The PDK used here is ASAP7 with modified .lib files: the timing, capacitance and power values were changed, while the .lef, .gds and wire RC files are unchanged. All results below are for the modified .lib, and differ from what the original PDK gives.

**src/rtl/int2float_pipe.sv**
```systemverilog
// Three-stage integer-to-compact-float converter (valid/ready, full throughput).
// Optional build macro I2F_ROUND_NEAREST_EN: round-to-nearest-even with saturation in S3.
module int2float_pipe #(
  parameter int IN_W   = 11,
  parameter int MAN_W  = 3,
  parameter int EXP_W  = 4,
  parameter int SIGNED = 0,
  localparam int OUT_W = SIGNED + EXP_W + MAN_W
) (
  input  logic             clk,
  input  logic             rst,
  input  logic             in_valid,
  output logic             in_ready,
  input  logic [IN_W-1:0]  in_data,
  output logic             out_valid,
  input  logic             out_ready,
  output logic [OUT_W-1:0] out_data,
  output logic             busy
);
  localparam int LW = (IN_W > 1) ? $clog2(IN_W) : 1;
  localparam int RW = IN_W - 1 - MAN_W;

  // Handshake contract: a word moves across a boundary on a cycle where
  // valid and ready are both high; an offered word is held until taken.
  logic             s1_valid, s2_valid, s3_valid;
  logic             s1_sign, s2_sign;
  logic [IN_W-1:0]  s1_mag, s2_mag;
  logic [LW-1:0]    s2_lead;
  logic             s2_zero;
  logic [OUT_W-1:0] s3_data;

  logic s1_free, s2_free, s3_free;
  assign s3_free = ~s3_valid | out_ready;
  assign s2_free = ~s2_valid | s3_free;
  assign s1_free = ~s1_valid | s2_free;

  assign in_ready  = ~rst & s1_free;
  assign out_valid = ~rst & s3_valid;
  assign busy      = ~rst & (s1_valid | s2_valid | s3_valid);
  assign out_data  = rst ? '0 : s3_data;

  logic            in_sign;
  logic [IN_W-1:0] in_mag;
  always_comb begin
    in_sign = 1'b0;
    in_mag  = in_data;
    // Negating the most negative value wraps to 2^(IN_W-1), the correct magnitude.
    if (SIGNED != 0 && in_data[IN_W-1]) begin
      in_sign = 1'b1;
      in_mag  = -in_data;
    end
  end

  logic [LW-1:0] lod_lead;
  logic          lod_zero;
  always_comb begin
    lod_lead = '0;
    for (int i = 0; i < IN_W; i++) begin
      if (s1_mag[i]) lod_lead = LW'(i);
    end
    lod_zero = ~|s1_mag;
  end

  int               sh;
  int               e_i;
  logic [MAN_W-1:0] man_t;
  logic [OUT_W-1:0] pk;
`ifdef I2F_ROUND_NEAREST_EN
  logic [RW-1:0]    rem;
  logic             guard, sticky;
`endif
  always_comb begin
    sh    = IN_W - 1 - int'(s2_lead);
    e_i   = 0;
    man_t = s2_mag[MAN_W-1:0];
`ifdef I2F_ROUND_NEAREST_EN
    rem    = RW'(s2_mag << sh);
    guard  = rem[RW-1];
    sticky = 1'b0;
    for (int i = 0; i < RW - 1; i++) sticky = sticky | rem[i];
`endif
    if (s2_zero) begin
      man_t = '0;
    end else if (int'(s2_lead) >= MAN_W) begin
      // Left-justify so the leading one sits at the MSB; the mantissa is just below it.
      man_t = MAN_W'((s2_mag << sh) >> RW);
      e_i   = int'(s2_lead) - MAN_W + 1;
`ifdef I2F_ROUND_NEAREST_EN
      if (guard & (sticky | man_t[0])) begin
        if (&man_t) begin
          man_t = '0;
          e_i   = e_i + 1;
        end else begin
          man_t = man_t + MAN_W'(1);
        end
      end
      if (e_i > (2**EXP_W) - 1) begin
        e_i   = (2**EXP_W) - 1;
        man_t = '1;
      end
`endif
    end
    pk                 = '0;
    pk[MAN_W-1:0]      = man_t;
    pk[MAN_W +: EXP_W] = EXP_W'(e_i);
    if (SIGNED != 0) pk[OUT_W-1] = s2_sign & ~s2_zero;
  end

  always_ff @(posedge clk) begin
    if (rst) begin
      s1_valid <= 1'b0;
      s2_valid <= 1'b0;
      s3_valid <= 1'b0;
      s1_sign  <= 1'b0;
      s1_mag   <= '0;
      s2_sign  <= 1'b0;
      s2_mag   <= '0;
      s2_lead  <= '0;
      s2_zero  <= 1'b1;
      s3_data  <= '0;
    end else begin
      if (s1_free) begin
        s1_valid <= in_valid;
        if (in_valid) begin
          s1_sign <= in_sign;
          s1_mag  <= in_mag;
        end
      end
      if (s2_free) begin
        s2_valid <= s1_valid;
        if (s1_valid) begin
          s2_sign <= s1_sign;
          s2_mag  <= s1_mag;
          s2_lead <= lod_lead;
          s2_zero <= lod_zero;
        end
      end
      if (s3_free) begin
        s3_valid <= s2_valid;
        if (s2_valid) s3_data <= pk;
      end
    end
  end
endmodule

```
**config.mk**
```make
export PLATFORM = asap7
export DESIGN_NAME = int2float_pipe
export DESIGN_NICKNAME = d
export VERILOG_FILES = /design/src/rtl/int2float_pipe.sv
export SDC_FILE = /design/constraint.sdc
export NUM_CORES = 1
export LEC_CHECK = 0
export ABC_AREA = 1
export BUFFER_PORTS_ARGS = -buffer_cell BUFx4_ASAP7_75t_R
export CORE_MARGIN = 2
export CORE_UTILIZATION = 38
export CORNER = WC
export DETAILED_ROUTE_END_ITERATION = 10
export PLACE_DENSITY_LB_ADDON = 0.12
export SLEW_MARGIN = 20
export SYNTH_ARGS = -nofsm -noshare
export SYNTH_HDL_FRONTEND = slang
export SYNTH_SLANG_ARGS = --single-unit
export WC_NLDM_LIB_FILES = /design/modified/asap7sc7p5t_AO_RVT_SS_nldm_211120.lib /design/modified/asap7sc7p5t_INVBUF_RVT_SS_nldm_220122.lib /design/modified/asap7sc7p5t_OA_RVT_SS_nldm_211120.lib /design/modified/asap7sc7p5t_SIMPLE_RVT_SS_nldm_211120.lib /design/modified/asap7sc7p5t_SEQ_RVT_SS_nldm_220123.lib
```
**constraint.sdc**
```tcl
# times in ps, capacitances in fF
create_clock -name clk -period 320 [get_ports clk]
set_clock_uncertainty 20 [all_clocks]
set_input_delay 0 -clock clk [delete_from_list [all_inputs] [get_ports clk]]
set_output_delay 0 -clock clk [all_outputs]
set_load 1 [all_outputs]
```
**asap7_excerpts/config.mk**
```make
# Some lines of asap7/config.mk
# A value set with ?= is a default, which the design's own settings replace.
export DONT_USE_CELLS          = *x1p*_ASAP7* *xp*_ASAP7*
export DONT_USE_CELLS          += SDF* ICG*
export PLACE_DENSITY ?= 0.60
export MIN_ROUTING_LAYER       ?= M2
export MIN_CLK_ROUTING_LAYER   ?= M4
export MAX_ROUTING_LAYER       ?= M7
```
**asap7_excerpts/tech.lef**
```lef
# Some lines of asap7/lef/asap7_tech_1x_201209.lef
LAYER M1
  TYPE ROUTING ;
  DIRECTION VERTICAL ;
  PITCH 0.036 ;
  WIDTH 0.018 ;
END M1
LAYER M2
  TYPE ROUTING ;
  DIRECTION HORIZONTAL ;
  WIDTH 0.018 ;
  PITCH 0.045 0.036 ;
END M2
LAYER M3
  TYPE ROUTING ;
  DIRECTION VERTICAL ;
  PITCH 0.036 ;
  WIDTH 0.018 ;
END M3
LAYER M4
  TYPE ROUTING ;
  DIRECTION HORIZONTAL ;
  PITCH 0.048 ;
  WIDTH 0.024 ;
END M4
LAYER M5
  TYPE ROUTING ;
  DIRECTION VERTICAL ;
  PITCH 0.048 ;
  WIDTH 0.024 ;
END M5
LAYER M6
  TYPE ROUTING ;
  DIRECTION HORIZONTAL ;
  PITCH 0.064 ;
  WIDTH 0.032 ;
END M6
LAYER M7
  TYPE ROUTING ;
  DIRECTION VERTICAL ;
  PITCH 0.064 ;
  WIDTH 0.032 ;
  TYPE ROUTING ;
  DIRECTION VERTICAL ;
END M7
# Some lines of asap7/lef/asap7sc7p5t_28_R_1x_220121a.lef
SITE asap7sc7p5t
  CLASS CORE ;
  SIZE 0.054 BY 0.270 ;
END asap7sc7p5t
```
**asap7_excerpts/setRC.tcl**
```tcl
# Some lines of asap7/setRC.tcl
# kohm/um and fF/um, for estimates until the routed wires are extracted.
set_layer_rc -layer M2 -resistance 4.62311E-02 -capacitance 1.84542E-01
set_layer_rc -layer M3 -resistance 3.63251E-02 -capacitance 1.53955E-01
set_layer_rc -layer M4 -resistance 2.03083E-02 -capacitance 1.89434E-01
set_layer_rc -layer M5 -resistance 1.93005E-02 -capacitance 1.71593E-01
set_layer_rc -layer M6 -resistance 1.18619E-02 -capacitance 1.76146E-01
set_layer_rc -layer M7 -resistance 1.25311E-02 -capacitance 1.47030E-01
set_wire_rc -signal -resistance 3.23151E-02 -capacitance 1.73323E-01
set_wire_rc -clock -resistance 5.13971E-02 -capacitance 1.44549E-01
```
**asap7_excerpts/modified/cells.lib**
```liberty
/* modified .lib: these are not the original PDK's values */
/* An excerpt, not the whole library; the values are the modified ones that the flow read. It holds,
   for a selection of cell families, the type with the most instances after synthesis of the first
   run. It also covers part of the worst setup path after layout of the first run. Delay tables are
   given for some arcs of that path, cut to the rows and columns near its slews and loads. Further
   tables are examples, with their first few index points only. All files have the units and
   conditions of the first. Everything else is left out. */
/* /design/modified/asap7sc7p5t_AO_RVT_SS_nldm_211120.lib (modified) */
library (asap7sc7p5t_AO_RVT_SS_nldm_211120) {
  delay_model : table_lookup;
  capacitive_load_unit (1,ff);
  leakage_power_unit : "1pW";
  time_unit : "1ps";
  voltage_unit : "1V";
  nom_voltage : 0.63;
  lu_table_template (delay_template_7x7_x1) {
    variable_1 : input_net_transition;
    variable_2 : total_output_net_capacitance;
  }
  cell (AOI21x1_ASAP7_75t_R) {
    area : 0.11664;
    leakage_power () {
      value : 1718.33;
    }
    pin (Y) {
      direction : output;
      function : "(!A1 * !B) + (!A2 * !B)";
      timing () {
        related_pin : "A1";
        timing_sense : negative_unate;
        timing_type : combinational;
        cell_rise (delay_template_7x7_x1) {
          index_1 ("5, 10, 20");
          index_2 ("0.36, 0.72, 1.44");
          values ( \
            "11.6832, 14.0676, 18.6587", \
            "12.8364, 15.2382, 19.8958", \
            "15.0189, 17.538, 22.2201" \
          );
        }
      }
    }
    pin (A1) {
      direction : input;
      capacitance : 0.751498;
      rise_capacitance : 0.745191;
      fall_capacitance : 0.751498;
    }
    pin (A2) {
      direction : input;
      capacitance : 0.646307;
      rise_capacitance : 0.646307;
      fall_capacitance : 0.644665;
    }
    pin (B) {
      direction : input;
      capacitance : 0.778435;
      rise_capacitance : 0.778435;
      fall_capacitance : 0.776895;
    }
  }
}
/* /design/modified/asap7sc7p5t_INVBUF_RVT_SS_nldm_220122.lib (modified) */
library (asap7sc7p5t_INVBUF_RVT_SS_nldm_211120) {
  lu_table_template (delay_template_7x7_x1) {
    variable_1 : input_net_transition;
    variable_2 : total_output_net_capacitance;
  }
  cell (BUFx2_ASAP7_75t_R) {
    area : 0.0729;
    leakage_power () {
      value : 2923.15;
    }
    pin (Y) {
      direction : output;
      function : "A";
    }
    pin (A) {
      direction : input;
      capacitance : 0.38494;
      rise_capacitance : 0.38494;
      fall_capacitance : 0.384845;
    }
  }
  cell (BUFx6f_ASAP7_75t_R) {
    area : 0.1458;
    pin (Y) {
      direction : output;
      function : "A";
      timing () {
        related_pin : "A";
        timing_sense : positive_unate;
        timing_type : combinational;
        cell_rise (delay_template_7x7_x1) {
          index_1 ("20, 40");
          index_2 ("2.88, 5.76");
          values ( \
            "21.1331, 24.1757", \
            "26.4702, 29.4934" \
          );
        }
      }
    }
    pin (A) {
      direction : input;
      capacitance : 0.850622;
      rise_capacitance : 0.850622;
      fall_capacitance : 0.849695;
    }
  }
  cell (INVx1_ASAP7_75t_R) {
    area : 0.04374;
    leakage_power () {
      value : 742.516;
    }
    pin (Y) {
      direction : output;
      function : "!A";
      timing () {
        related_pin : "A";
        timing_sense : negative_unate;
        timing_type : combinational;
        cell_rise (delay_template_7x7_x1) {
          index_1 ("5, 10, 20");
          index_2 ("0.72, 1.44, 2.88");
          values ( \
            "8.04818, 11.8449, 19.3417", \
            "9.48146, 13.3043, 20.8098", \
            "12.3201, 16.2233, 23.7456" \
          );
        }
      }
    }
    pin (A) {
      direction : input;
      capacitance : 0.439862;
      rise_capacitance : 0.439862;
      fall_capacitance : 0.439365;
    }
  }
}
/* /design/modified/asap7sc7p5t_OA_RVT_SS_nldm_211120.lib (modified) */
library (asap7sc7p5t_OA_RVT_SS_nldm_211120) {
  lu_table_template (delay_template_7x7_x1) {
    variable_1 : input_net_transition;
    variable_2 : total_output_net_capacitance;
  }
  cell (OA21x2_ASAP7_75t_R) {
    area : 0.10206;
    leakage_power () {
      value : 2645.42;
    }
    pin (Y) {
      direction : output;
      function : "(A1 * B) + (A2 * B)";
    }
    pin (A1) {
      direction : input;
      capacitance : 0.487355;
      rise_capacitance : 0.482914;
      fall_capacitance : 0.487355;
    }
    pin (A2) {
      direction : input;
      capacitance : 0.515778;
      rise_capacitance : 0.515778;
      fall_capacitance : 0.515038;
    }
    pin (B) {
      direction : input;
      capacitance : 0.505028;
      rise_capacitance : 0.505028;
      fall_capacitance : 0.49927;
    }
  }
  cell (OAI21x1_ASAP7_75t_R) {
    area : 0.11664;
    pin (Y) {
      direction : output;
      function : "(!A1 * !A2) + (!B)";
      timing () {
        related_pin : "A2";
        timing_sense : negative_unate;
        timing_type : combinational;
        cell_fall (delay_template_7x7_x1) {
          index_1 ("20, 40, 80");
          index_2 ("1.44, 2.88, 5.76");
          values ( \
            "14.965, 20.1163, 30.4719", \
            "18.6379, 24.4256, 34.894", \
            "24.305, 31.2875, 43.2115" \
          );
        }
      }
    }
    pin (A1) {
      direction : input;
      capacitance : 0.976828;
      rise_capacitance : 0.976828;
      fall_capacitance : 0.967556;
    }
    pin (A2) {
      direction : input;
      capacitance : 0.830649;
      rise_capacitance : 0.830649;
      fall_capacitance : 0.828874;
    }
    pin (B) {
      direction : input;
      capacitance : 1.10918;
      rise_capacitance : 1.10831;
      fall_capacitance : 1.10918;
    }
  }
}
/* /design/modified/asap7sc7p5t_SIMPLE_RVT_SS_nldm_211120.lib (modified) */
library (asap7sc7p5t_SIMPLE_RVT_SS_nldm_211120) {
  lu_table_template (delay_template_7x7_x1) {
    variable_1 : input_net_transition;
    variable_2 : total_output_net_capacitance;
  }
  power_lut_template (power_template_7x7_x1) {
    variable_1 : input_transition_time;
    variable_2 : total_output_net_capacitance;
  }
  cell (AND3x1_ASAP7_75t_R) {
    area : 0.08748;
    leakage_power () {
      value : 1658.58;
    }
    pin (Y) {
      direction : output;
      function : "(A * B * C)";
      timing () {
        related_pin : "A";
        timing_sense : positive_unate;
        timing_type : combinational;
        cell_rise (delay_template_7x7_x1) {
          index_1 ("5, 10, 20");
          index_2 ("0.72, 1.44");
          values ( \
            "19.7414, 23.3327", \
            "20.4866, 24.0567", \
            "22.1947, 25.7753" \
          );
        }
      }
    }
    pin (A) {
      direction : input;
      capacitance : 0.422474;
      rise_capacitance : 0.421225;
      fall_capacitance : 0.422474;
    }
    pin (B) {
      direction : input;
      capacitance : 0.393572;
      rise_capacitance : 0.393572;
      fall_capacitance : 0.386528;
    }
    pin (C) {
      direction : input;
      capacitance : 0.392964;
      rise_capacitance : 0.392964;
      fall_capacitance : 0.384558;
    }
  }
  cell (NAND2x1_ASAP7_75t_R) {
    area : 0.08748;
    leakage_power () {
      value : 1244.28;
    }
    pin (Y) {
      direction : output;
      function : "(!A) + (!B)";
      timing () {
        related_pin : "A";
        timing_sense : negative_unate;
        timing_type : combinational;
        cell_rise (delay_template_7x7_x1) {
          index_1 ("10, 20, 40");
          index_2 ("0.72, 1.44");
          values ( \
            "12.0632, 15.5393", \
            "14.632, 18.087", \
            "19.4741, 23.4309" \
          );
        }
      }
      timing () {
        related_pin : "B";
        timing_sense : negative_unate;
        timing_type : combinational;
        cell_fall (delay_template_7x7_x1) {
          index_1 ("10, 20");
          index_2 ("0.72, 1.44, 2.88");
          values ( \
            "7.70105, 10.0193, 14.5953", \
            "9.82966, 12.4713, 17.0443" \
          );
        }
      }
      internal_power () {
        related_pin : "B";
        rise_power (power_template_7x7_x1) {
          index_1 ("5, 10, 20");
          index_2 ("0.72, 1.44");
          values ( \
            "0.165672, 0.170854", \
            "0.158868, 0.165357", \
            "0.153585, 0.157085" \
          );
        }
      }
    }
    pin (A) {
      direction : input;
      capacitance : 0.619682;
      rise_capacitance : 0.619682;
      fall_capacitance : 0.597921;
    }
    pin (B) {
      direction : input;
      capacitance : 0.619377;
      rise_capacitance : 0.619316;
      fall_capacitance : 0.619377;
    }
  }
  cell (NOR2x1_ASAP7_75t_R) {
    area : 0.08748;
    leakage_power () {
      value : 1284.9;
    }
    pin (Y) {
      direction : output;
      function : "(!A * !B)";
      timing () {
        related_pin : "B";
        timing_sense : negative_unate;
        timing_type : combinational;
        cell_fall (delay_template_7x7_x1) {
          index_1 ("10, 20");
          index_2 ("0.72, 1.44");
          values ( \
            "11.0303, 14.502", \
            "14.3771, 17.9313" \
          );
        }
      }
      internal_power () {
        related_pin : "B";
        rise_power (power_template_7x7_x1) {
          index_1 ("5, 10, 20");
          index_2 ("0.72, 1.44, 2.88");
          values ( \
            "0.28471, 0.288854, 0.291129", \
            "0.277077, 0.282047, 0.286205", \
            "0.270919, 0.274962, 0.281169" \
          );
        }
      }
    }
    pin (A) {
      direction : input;
      capacitance : 0.855587;
      rise_capacitance : 0.830914;
      fall_capacitance : 0.855587;
    }
    pin (B) {
      direction : input;
      capacitance : 0.869645;
      rise_capacitance : 0.869645;
      fall_capacitance : 0.868077;
    }
  }
  cell (OR3x1_ASAP7_75t_R) {
    area : 0.08748;
    leakage_power () {
      value : 1261.83;
    }
    pin (Y) {
      direction : output;
      function : "(A) + (B) + (C)";
      timing () {
        related_pin : "A";
        timing_sense : positive_unate;
        timing_type : combinational;
        cell_rise (delay_template_7x7_x1) {
          index_1 ("5, 10");
          index_2 ("0.72, 1.44, 2.88");
          values ( \
            "12.3205, 15.4417, 21.4227", \
            "13.4374, 16.574, 22.5831" \
          );
        }
      }
    }
    pin (A) {
      direction : input;
      capacitance : 0.406392;
      rise_capacitance : 0.406392;
      fall_capacitance : 0.405845;
    }
    pin (B) {
      direction : input;
      capacitance : 0.378068;
      rise_capacitance : 0.373189;
      fall_capacitance : 0.378068;
    }
    pin (C) {
      direction : input;
      capacitance : 0.378454;
      rise_capacitance : 0.371843;
      fall_capacitance : 0.378454;
    }
  }
}
/* /design/modified/asap7sc7p5t_SEQ_RVT_SS_nldm_220123.lib (modified) */
library (asap7sc7p5t_SEQ_RVT_SS_nldm_220123) {
  lu_table_template (delay_template_7x7) {
    variable_1 : input_net_transition;
    variable_2 : total_output_net_capacitance;
  }
  power_lut_template (passive_power_template_7x1) {
    variable_1 : input_transition_time;
  }
  cell (DFFHQNx1_ASAP7_75t_R) {
    area : 0.2916;
    leakage_power () {
      value : 2550.07;
    }
    pin (QN) {
      direction : output;
      function : "IQN";
      timing () {
        related_pin : "CLK";
        timing_sense : non_unate;
        timing_type : rising_edge;
        cell_rise (delay_template_7x7) {
          index_1 ("40, 80");
          index_2 ("2.88, 5.76");
          values ( \
            "61.807, 74.6853", \
            "68.1285, 81.008" \
          );
        }
      }
    }
    pin (CLK) {
      direction : input;
      capacitance : 0.334978;
      rise_capacitance : 0.334925;
      fall_capacitance : 0.334978;
      internal_power () {
        when : "(!D * !QN)";
        fall_power (passive_power_template_7x1) {
          index_1 ("5, 10");
          values ( \
            "0.631823, 0.628879" \
          );
        }
      }
    }
    pin (D) {
      direction : input;
      capacitance : 0.393545;
      rise_capacitance : 0.393545;
      fall_capacitance : 0.388993;
    }
    ff (IQN,IQNN) {
      clocked_on : "CLK";
      next_state : "!D";
    }
  }
}
```
Results with the modified .lib:
The excerpt's cells in the synthesized netlist of the first run:

Instances and area
* NAND2x1: count 46, area of all instances 4.024 µm²
* DFFHQNx1: count 36, area of all instances 10.498 µm²
* INVx1: count 30, area of all instances 1.312 µm²
* NOR2x1: count 19, area of all instances 1.662 µm²
* BUFx2: count 15, area of all instances 1.094 µm²
* OA21x2: count 14, area of all instances 1.429 µm²
* OR3x1: count 11, area of all instances 0.962 µm²
* AOI21x1: count 10, area of all instances 1.166 µm²
* AND3x1: count 10, area of all instances 0.875 µm²
* OAI21x1: count 7, area of all instances 0.816 µm²
* BUFx6f: count 1, area of all instances 0.146 µm²
* other types (14): count 61, area of all instances 6.955 µm²
* total: count 260, area of all instances 30.939 µm²

Worst setup path after layout of the first run, arc by arc:

With extracted wires. A load is pins plus wire; the timer also models wire resistance, so a delay can differ from the table's value at that load.

* path type: register to register
* launch clock arrival: 58.0 ps

Arcs
* DFFHQNx1: pins CLK -> QN, transitions rise -> rise, wire delay to the input 0.0 ps, input slew 40.6 ps, fanout 7, load capacitance 4.70 fF, arc delay 69.8 ps, arrival at the output 127.9 ps
* OAI21x1: pins A2 -> Y, transitions rise -> fall, wire delay to the input 0.3 ps, input slew 52.8 ps, fanout 2, load capacitance 2.24 fF, arc delay 23.8 ps, arrival at the output 152.0 ps
* NAND2x2: pins B -> Y, transitions fall -> rise, wire delay to the input 0.2 ps, input slew 28.1 ps, fanout 5, load capacitance 5.17 fF, arc delay 23.5 ps, arrival at the output 175.7 ps
* BUFx6f: pins A -> Y, transitions rise -> rise, wire delay to the input 0.8 ps, input slew 38.9 ps, fanout 7, load capacitance 4.92 fF, arc delay 28.1 ps, arrival at the output 204.7 ps
* AND3x1: pins A -> Y, transitions rise -> rise, wire delay to the input 0.5 ps, input slew 15.4 ps, fanout 1, load capacitance 0.93 fF, arc delay 22.4 ps, arrival at the output 227.6 ps
* NOR2x1: pins B -> Y, transitions rise -> fall, wire delay to the input 0.1 ps, input slew 13.9 ps, fanout 1, load capacitance 0.82 fF, arc delay 12.8 ps, arrival at the output 240.5 ps
* NAND2x1: pins A -> Y, transitions fall -> rise, wire delay to the input 0.1 ps, input slew 14.5 ps, fanout 1, load capacitance 0.76 fF, arc delay 13.4 ps, arrival at the output 254.0 ps
* NAND2x1: pins B -> Y, transitions rise -> fall, wire delay to the input 0.1 ps, input slew 15.5 ps, fanout 1, load capacitance 0.70 fF, arc delay 8.8 ps, arrival at the output 262.8 ps
* NAND2x1: pins B -> Y, transitions fall -> rise, wire delay to the input 0.1 ps, input slew 11.1 ps, fanout 1, load capacitance 0.69 fF, arc delay 10.2 ps, arrival at the output 273.1 ps
* NAND2x1: pins B -> Y, transitions rise -> fall, wire delay to the input 0.1 ps, input slew 14.5 ps, fanout 1, load capacitance 0.66 fF, arc delay 8.4 ps, arrival at the output 281.6 ps
* NAND2x1: pins B -> Y, transitions fall -> rise, wire delay to the input 0.0 ps, input slew 10.5 ps, fanout 1, load capacitance 0.70 fF, arc delay 10.1 ps, arrival at the output 291.7 ps
* NAND2x1: pins B -> Y, transitions rise -> fall, wire delay to the input 0.1 ps, input slew 14.5 ps, fanout 1, load capacitance 1.38 fF, arc delay 10.9 ps, arrival at the output 302.6 ps
* NAND2x2: pins B -> Y, transitions fall -> rise, wire delay to the input 0.1 ps, input slew 14.7 ps, fanout 1, load capacitance 0.43 fF, arc delay 9.0 ps, arrival at the output 311.7 ps

* data arrival time: 311.7 ps
* data required time: 344.7 ps
* path slack: 33.0 ps

Results with the modified .lib:
==> impl_metrics.json, run 1 <==
{
  "hold_viol_final": 0,
  "grt_usage_pct": 4.47,
  "io_buffers": 24,
  "path_class": "reg2reg",
  "via_per_inst": 5.93,
  "drive_above_1_share_pct": 35.9,
  "slew_headroom_pct": 65.6,
  "setup_viol_count_final": 0,
  "finalSetupTns_ps": 0,
  "rows": 32,
  "setup_ws_ps": 33.0,
  "fmax_ghz": 3.48,
  "yosysSeqAreaShare_pct": 33.9,
  "routedWlPerCell_microns": 1.62,
  "cts_tree": "built",
  "postCtsSetupRepairBufs": 0,
  "clk-insertion-delay-late_ps": 59,
  "synthCells": 260,
  "drc_errors": 0,
  "gp_congestion": 0.541,
  "ys_seq_elements": 36,
  "post-route-period-util_pct": 89.7,
  "min-delay-path-class": "in2reg",
  "cap_violations": 0,
  "diodes": 0,
  "fp.dieW_microns": 13.0,
  "dp_hpwl_microns": 448,
  "layout_min_cycle_time_ps": 287,
  "synth_fp_nets": 275,
  "clkSlewWorstSetupHoldPaths_ps": 41,
  "grt_first_pass_wirelength_microns": 987,
  "detailroute.wirelength.m4_microns": 26,
  "nets": 315,
  "utilization_pct": 48.2,
  "grt_max_degree": 23,
  "critPathMaxFanout": 7,
  "syn_area_per_cell_sq_um": 0.119,
  "crit_arrival_ps": 312,
  "ir_drop_uv": 2350,
  "yosysUniqueCellTypes": 25,
  "post-place-ws_ps": 36.5,
  "numCtsBuffers": 5,
  "wl_microns": 590,
  "h-tree-depth": 2,
  "num_vias": 2166,
  "area_growth_pct": 20.6,
  "finalMaxSlewViolations": 0,
  "status": "complete, no violations",
  "stdcell_count": 365,
  "grt-ovfl-total": 0,
  "clockRootBuffer": "BUFx2",
  "dieArea_sq_um": 170,
  "drtIter0Drc": 23,
  "io_pins": 25,
  "power_density_nw_per_um2": 9510,
  "coreArea_sq_um": 77.4,
  "cp-start-kind": "flip-flop",
  "initial_core_util_pct": 39.9,
  "tightest_slew_ps": 110,
  "async_flop_share_pct": 0,
  "dp_cells": 327,
  "clock_path_buffers": 2,
  "first_pass_iters": 2,
  "synth_area_sq_um": 30.9,
  "die_y_microns": 13.0,
  "wl_m2_microns": 249,
  "ys_warn_count": 1,
  "drtAntennaViolNets": 0,
  "p_total_w": 0.000355,
  "clock-sinks": 36,
  "synth-main-ff-cell": "DFFHQNx1",
  "rsz0062_at_grt": "false",
  "required_ps": 345,
  "dr_wl_m3_microns": 296,
  "cp-end-kind": "flip-flop",
  "grt_pass1_vias": 2122,
  "power.leakage_nw": 539
}
[area by class of cell]
type	instances	area, sq um
Clock buffer	8	1.36
Fill cell	414	40.1
Inverter	32	1.43
Multi-Input combinational cell	164	16.5
Sequential cell	36	10.5
Tap cell	64	1.87
Timing Repair Buffer	61	5.66
[through the flow]
step / hold slack (ps) / cell area, sq um
floorplan: -3.43 / 30.9
global placement: 28.2 / 33.8
detailed placement: 28.2 / 33.8
CTS: 5.12 / 37.3
global route: 2.50 / 37.3
finish: 6.32 / 37.3
[power by group]
part / leakage [nW] / switching, W / internal (W)
Sequential: 79.9 / 0.00000490 / 0.000155
Clock: 40.9 / 0.0000303 / 0.000105
Combinational: 418 / 0.0000211 / 0.0000375
[path summary, 6_finish.rpt]
check,start,endpoint,slack (ps),cells after the start
setup / recovery,s2_lead[1]$_SDFFE_PP0P_,s3_data[2]$_SDFFE_PP0P_,33,12
hold / removal,in_data[0],s1_mag[0]$_SDFFE_PP0P_,6,4
setup reg to reg,s2_lead[1]$_SDFFE_PP0P_,s3_data[2]$_SDFFE_PP0P_,33,12
hold reg to reg,s2_mag[8]$_SDFFE_PP0P_,s2_mag[8]$_SDFFE_PP0P_,32,1
[Yosys cell counts, types with 2 or more instances]
cell type | n | area, sq um
NAND2x1 | 46 | 4.02
DFFHQNx1 | 36 | 10.5
INVx1 | 30 | 1.31
NOR2x1 | 19 | 1.66
BUFx2 | 15 | 1.09
OA21x2 | 14 | 1.43
OA211x2 | 13 | 1.52
OR3x1 | 11 | 0.962
AND3x1 | 10 | 0.875
AOI21x1 | 10 | 1.17
BUFx3 | 10 | 0.875
NAND3x1 | 9 | 1.44
AND2x2 | 7 | 0.612
AO21x1 | 7 | 0.612
OAI21x1 | 7 | 0.816
AO32x1 | 4 | 0.467
NAND2x2 | 3 | 0.437
INVx2 | 2 | 0.117
[repair_timing]
action | in CTS | in global routing
resized for setup | 0 | 0
hold endpoints to repair | 29 | 0
hold buffers | 30 | 0
[flip-flops by register name, summed over array words and instances (netlist names)]
register / flops
s1_valid: 1
s2_mag: 10
s2_zero: 1
s2_lead: 4
s2_valid: 1
s3_valid: 1
s3_data: 7
s1_mag: 11
[cell usage in the layout (no fill, tap or decap), types with 2 or more instances in the layout]
cell type / netlist / final
AND2x2: 7 / 7
AND3x1: 10 / 10
AO21x1: 7 / 7
AO32x1: 4 / 4
AOI21x1: 10 / 10
BUFx2: 15 / 35
BUFx24: 0 / 2
BUFx4: 0 / 24
BUFx6f: 1 / 7
DFFHQNx1: 36 / 36
INVx1: 30 / 30
INVx2: 2 / 2
NAND2x1: 46 / 46
NAND2x2: 3 / 3
NAND3x1: 9 / 9
NOR2x1: 19 / 19
OA211x2: 13 / 13
OA21x2: 14 / 14
OAI21x1: 7 / 7
OR3x1: 11 / 11
[critical path, cell delays in order, from the launching register on]
cell and delay (ps):
DFFHQNx1 70, OAI21x1 24, NAND2x2 23, BUFx6f 28
AND3x1 22, NOR2x1 13, NAND2x1 13, NAND2x1 9
NAND2x1 10, NAND2x1 8, NAND2x1 10, NAND2x1 11
NAND2x2 9
[routing by layer]
layer,global-route usage (%),up-vias,part of all wire (%)
M1,-,914,-
M2,9.51,1175,42
M3,9.33,60,50
M4,1.55,17,4.4
M5,1.22,0,2.9
M6,0,0,0
M7,0,-,0
[cells by family after synthesis]
group	after synthesis	synth area share (%)
flops	36	33.9
simple gates	107	33.1
buf+inv	60	12.7
compound gates	57	20.3
No activity file was read; power rests on OpenSTA's default activity.
==> run 2: changes to the inputs <==
Settings changed: HOLD_SLACK_MARGIN from default to 15.0.
Results with the modified .lib:
==> run 2 against run 1 <==
  * Core utilization rose by 1.2 points
  * Sequential power barely moved
  * Combinational power rose by 6.3%
  * Register-to-register slack barely moved
  * Die area did not move
  * Sequential share of layout area fell by 0.70 points
  * Sequential cell count did not move
  * Clock power barely moved
  * Critical path type unchanged
  * Critical endpoint unchanged
  * Largest power group unchanged
  * Highest routed layer unchanged
==> impl_metrics.json, run 2 (same netlist as run 1, synthesis figures left out) <==
{
  "status": "complete, no violations",
  "p_comb_share_pct": 17.5,
  "internal_power_w": 0.000301,
  "grt_pass1_vias": 2175,
  "cp_slowest_cell": "DFFHQNx1",
  "clock_path_buffers": 2,
  "dieArea_sq_um": 170,
  "grt-ovfl-total": 0,
  "pwr-share-seq_pct": 44.6,
  "nets": 328,
  "clockRootBuffer": "BUFx2",
  "largest_reg_flops": 11,
  "fp.dieW_microns": 13.0,
  "crit_buf_inv": 1,
  "path_common_cell": "NAND2x1",
  "r2r_end": "s3_data[2]$_SDFFE_PP0P_",
  "min-delay-path-class": "in2reg",
  "path_class": "reg2reg",
  "layout_min_cycle_time_ps": 286,
  "clock-sinks": 36,
  "regMostFlops": "s1_mag",
  "rows": 32,
  "cp_top_family": "simple AND/OR/NAND/NOR gates",
  "reg_top3": "s1_mag: 11 flops, s2_mag: 10 flops, s3_data: 7 flops",
  "post-route-period-util_pct": 89.3,
  "switching_share_pct": 16.0,
  "grt_first_pass_wirelength_microns": 1010,
  "clock_power_share_pct": 37.9,
  "crit_chain": "OAI21x1 > NAND2x2 > BUFx6f > AND3x1 > NOR2x1 > NAND2x1 > NAND2x1 > NAND2x1 > NAND2x1 > NAND2x1 > NAND2x1 > NAND2x2",
  "required_ps": 345,
  "clkSlewWorstSetupHoldPaths_ps": 39,
  "rsz0062_at_grt": "false",
  "tightest_slew_ps": 110,
  "setup_viol_count_final": 0,
  "grt_usage_pct": 4.58,
  "hold_viol_final": 0,
  "drc_errors": 0,
  "finalMaxSlewViolations": 0,
  "clk-insertion-delay-late_ps": 58,
  "reg2reg_from": "s2_lead[1]$_SDFFE_PP0P_",
  "cap_violations": 0,
  "gp_congestion": 0.541,
  "crit_arrival_ps": 311,
  "postCtsSetupRepairBufs": 0,
  "drtAntennaViolNets": 0,
  "final_common_cell": "BUFx2",
  "grt_max_degree": 23,
  "dp_cells": 327,
  "coreArea_sq_um": 77.4,
  "wl_microns": 608,
  "cp-end-kind": "flip-flop",
  "via_per_inst": 5.88,
  "num_vias": 2222,
  "numCtsBuffers": 5,
  "power.leakage_nw": 567,
  "routedWlPerCell_microns": 1.61,
  "hold_depth": 5,
  "diodes": 0,
  "critPathMaxFanout": 7,
  "power_density_nw_per_um2": 9380,
  "drive_above_1_share_pct": 38.5,
  "cts_tree": "built",
  "h-tree-depth": 2,
  "die_y_microns": 13.0,
  "dp_hpwl_microns": 448,
  "initial_core_util_pct": 39.9,
  "reg2reg_depth": 12,
  "min_to": "s3_data[4]$_SDFFE_PP0P_",
  "fmax_ghz": 3.50,
  "mostFrequentLayoutCells": "BUFx2 (48), NAND2x1 (46), DFFHQNx1 (36), INVx1 (30), BUFx4 (24)",
  "hold_start": "rst",
  "ir_drop_uv": 2420,
  "io_pins": 25,
  "finalSetupTns_ps": 0,
  "stdcell_count": 378,
  "area_growth_pct": 23.7,
  "io_buffers": 24,
  "reg2reg_slack_ps": 34,
  "drtIter0Drc": 32,
  "p_sw_w": 0.0000573,
  "cp-start-kind": "flip-flop",
  "first_pass_iters": 3,
  "slew_headroom_pct": 65.6,
  "slowest_delay_ps": 70
}
run 2: cell count changes in the layout (fill, tap and decap cells not counted), sizes merged:
cell	before	now
BUF	69	82
run 2: area by class of cell:
type / count / area, sq um
clock buffer: 8 / 1.36
fill: 427 / 39.2
inverter: 32 / 1.43
multi-input combinational: 164 / 16.5
sequential: 36 / 10.5
tap: 64 / 1.87
timing repair buffer: 74 / 6.60
run 2: worst max-delay path by stage:
stage / to / slack, ps / startpoint / depth (start not counted)
after global placement: s3_data[2]$_SDFFE_PP0P_ / 38 / s2_lead[1]$_SDFFE_PP0P_ / 12
after floorplan: s3_data[2]$_SDFFE_PP0P_ / 53 / s2_lead[0]$_SDFFE_PP0P_ / 13
after CTS: s3_data[2]$_SDFFE_PP0P_ / 31 / s2_lead[1]$_SDFFE_PP0P_ / 12
after global routing: s3_data[2]$_SDFFE_PP0P_ / 17 / s2_lead[1]$_SDFFE_PP0P_ / 12
final: s3_data[2]$_SDFFE_PP0P_ / 34 / s2_lead[1]$_SDFFE_PP0P_ / 12
after detailed placement: s3_data[2]$_SDFFE_PP0P_ / 36 / s2_lead[1]$_SDFFE_PP0P_ / 12
run 2: repair_timing:
action | CTS | global route
hold endpoints to repair | 29 | 0
gates resized for setup | 0 | 0
endpoints found under the setup margin | 0 | 0
hold buffers | 43 | 0
run 2: stage by stage:
stage	util [%]	power, W	hold slack, ps	cell area, sq um	setup WS, ps
global route	49.4	0.000366	17.7	38.3	17.0
detailed placement	43.6	0.000218	28.2	33.8	36.5
floorplan	-	0.000211	-3.43	30.9	52.8
finish	49.4	0.000359	18.2	38.3	34.2
CTS	49.4	0.000360	17.8	38.3	31.5
global placement	43.6	0.000218	28.2	33.8	37.7
run 2: routing by layer:
| metal | routed length (microns) | GRT usage [%] | up-vias |
|---|---|---|---|
| M1 | - | - | 940 |
| M7 | 0 | 0 | - |
| M3 | 310 | 9.55 | 60 |
| M4 | 26 | 1.50 | 17 |
| M2 | 253 | 9.76 | 1205 |
| M6 | 0 | 0 | 0 |
| M5 | 18 | 1.29 | 0 |
run 2: tightest hold or removal path, stage by stage:
cell    delay [ps]
BUFx2           15
BUFx2           17
BUFx4           31
NOR2x1          17
AO32x1          30
run 2: power by group through the flow:
stage / Combinational (W) / Sequential (W) / Clock, W
2_1_floorplan: 0.0000465 / 0.000164 / 0
3_3_place_gp: 0.0000525 / 0.000166 / 0
3_5_place_dp: 0.0000524 / 0.000166 / 0
4_1_cts: 0.0000627 / 0.000160 / 0.000137
5_1_grt: 0.0000656 / 0.000160 / 0.000140
6_report: 0.0000627 / 0.000160 / 0.000136
==> run 3: changes to the inputs <==
Settings changed: CORE_ASPECT_RATIO from default to 1.2.
Results with the modified .lib:
==> run 3 against run 2 <==
  * Final area shrank 1.8%
  * Global-route usage is 0.25 points lower
  * Fmax decreased by 0.88%
  * Combinational power down 1%
  * Cell count increased by 1.3%
  * Clock power shrank 51%
  * Highest routed layer unchanged
==> impl_metrics.json, run 3 (same netlist as run 1, synthesis figures left out) <==
{
  "num_vias": 2177,
  "numCtsBuffers": 5,
  "gp_congestion": 0.546,
  "ctsResizeCount": 0,
  "ir_drop_uv": 2350,
  "cts_tree": "built",
  "postCtsSetupRepairBufs": 0,
  "drc_errors": 0,
  "nets": 326,
  "final_common_cell": "BUFx2",
  "clkSlewWorstSetupHoldPaths_ps": 36,
  "regMostFlops": "s1_mag",
  "clk-insertion-delay-late_ps": 56,
  "status": "complete, no violations",
  "routed.top_layer": "M5",
  "largest_reg_flops": 11,
  "diodes": 0,
  "detailroute.wirelength.m4_microns": 25,
  "drtAntennaViolNets": 0,
  "path_class": "reg2reg",
  "reg2reg_depth": 10,
  "required_ps": 345,
  "critPathMaxFanout": 11,
  "rsz0062_at_grt": "false",
  "drtIter0Drc": 50,
  "io_buffers": 24,
  "fmax_ghz": 3.47,
  "routedWlPerCell_microns": 1.52,
  "reg_top3": "s1_mag: 11 flops, s2_mag: 10 flops, s3_data: 7 flops",
  "clockRootBuffer": "BUFx2",
  "hold_start": "rst",
  "clock_path_buffers": 2,
  "reg2reg_slack_ps": 32,
  "min_to": "s3_data[5]$_SDFFE_PP0P_",
  "reg2reg_from": "s2_lead[1]$_SDFFE_PP0P_",
  "grt_first_pass_wirelength_microns": 975,
  "grt_pass1_vias": 2109,
  "fillers": 424,
  "p_total_w": 0.000289,
  "mostFrequentLayoutCells": "BUFx2 (48), NAND2x1 (46), DFFHQNx1 (36), INVx1 (30), BUFx4 (24)",
  "coreArea_sq_um": 79.3,
  "wl_microns": 581,
  "finalMaxSlewViolations": 0,
  "rows": 36,
  "cts_hold_buf": 42,
  "layout_min_cycle_time_ps": 288,
  "grt-ovfl-total": 0,
  "regArea_sq_um": 10.5,
  "first_pass_iters": 2,
  "setup_viol_count_final": 0,
  "power_density_nw_per_um2": 7690,
  "clock-sinks": 36,
  "grt_usage_pct": 4.33,
  "io_pins": 25,
  "dr_wl_m3_microns": 307,
  "slew_headroom_pct": 74.9,
  "dp_hpwl_microns": 439,
  "tightest_slew_ps": 80.4,
  "via_per_inst": 5.68,
  "area_growth_pct": 21.4,
  "wl_m2_microns": 232,
  "cap_violations": 0,
  "hold_viol_final": 0,
  "h-tree-depth": 2,
  "startpoint": "s2_lead[1]$_SDFFE_PP0P_",
  "die_y_microns": 13.9,
  "hold_depth": 5,
  "cp-start-kind": "flip-flop",
  "dieArea_sq_um": 170,
  "post-route-period-util_pct": 90.1,
  "r2r_end": "s3_data[0]$_SDFFE_PP0P_",
  "power.leakage_nw": 533,
  "finalSetupTns_ps": 0,
  "fp.dieW_microns": 12.2,
  "crit_arrival_ps": 313,
  "drive_above_1_share_pct": 37.9,
  "cp-end-kind": "flip-flop",
  "min-delay-path-class": "in2reg",
  "multi_input_area_sq_um": 16.5,
  "initial_core_util_pct": 39.0,
  "grt_max_degree": 23
}
-- run 3: cell count changes in the layout (fill, tap and decap cells not counted), sizes merged --
cell and change:
BUF -3
-- run 3: power by group --
group | switching, W | internal, W | leakage, nW
clock network | 0.0000266 | 0.0000401 | 15.3
registers | 0.00000493 | 0.000155 | 79.9
logic | 0.0000213 | 0.0000402 | 438
-- run 3: layer usage --
metal	track usage, %	vias to the layer above
M7	0	-
M6	0	0
M5	1.19	0
M4	1.38	19
M3	9.57	59
M2	8.64	1164
M1	-	935
-- run 3: worst max-delay path by stage --
stage	to	slack, ps	cells past startpoint
after floorplan	s3_data[2]$_SDFFE_PP0P_	53	13
after global placement	s3_data[0]$_SDFFE_PP0P_	39	10
after detailed placement	s3_data[0]$_SDFFE_PP0P_	32	10
after CTS	s3_data[0]$_SDFFE_PP0P_	31	10
after global routing	s3_data[0]$_SDFFE_PP0P_	16	10
final	s3_data[0]$_SDFFE_PP0P_	32	10
-- run 3: final cells by class --
class                           count  area share [%]
Clock buffer                        7            1.71
Inverter                           32            3.80
Tap cell                           72            5.59
Multi-Input combinational cell    164            44.0
Timing Repair Buffer               72            17.0
Sequential cell                    36            27.9
-- run 3: through the flow --
step	util [%]	std cells	cell area (sq um)	hold slack [ps]	setup WS, ps
2_1_floorplan	-	260	30.9	-3.43	52.8
3_3_place_gp	42.7	334	33.9	27.8	38.6
3_5_place_dp	42.7	334	33.9	27.8	32.4
4_1_cts	47.4	383	37.6	15.9	31.4
5_1_grt	47.4	383	37.6	16.2	16.0
6_report	47.4	383	37.6	19.3	31.7
-- run 3: worst max-delay path, cell delays in order, from the launching register on --
cell,delay [ps]
DFFHQNx1,68
OAI21x1,24
NAND2x2,33
INVx2,23
NOR2x1,28
INVx1,15
AOI21x1,20
OAI21x1,15
NAND2x1,11
NAND2x1,11
NAND2x2,9
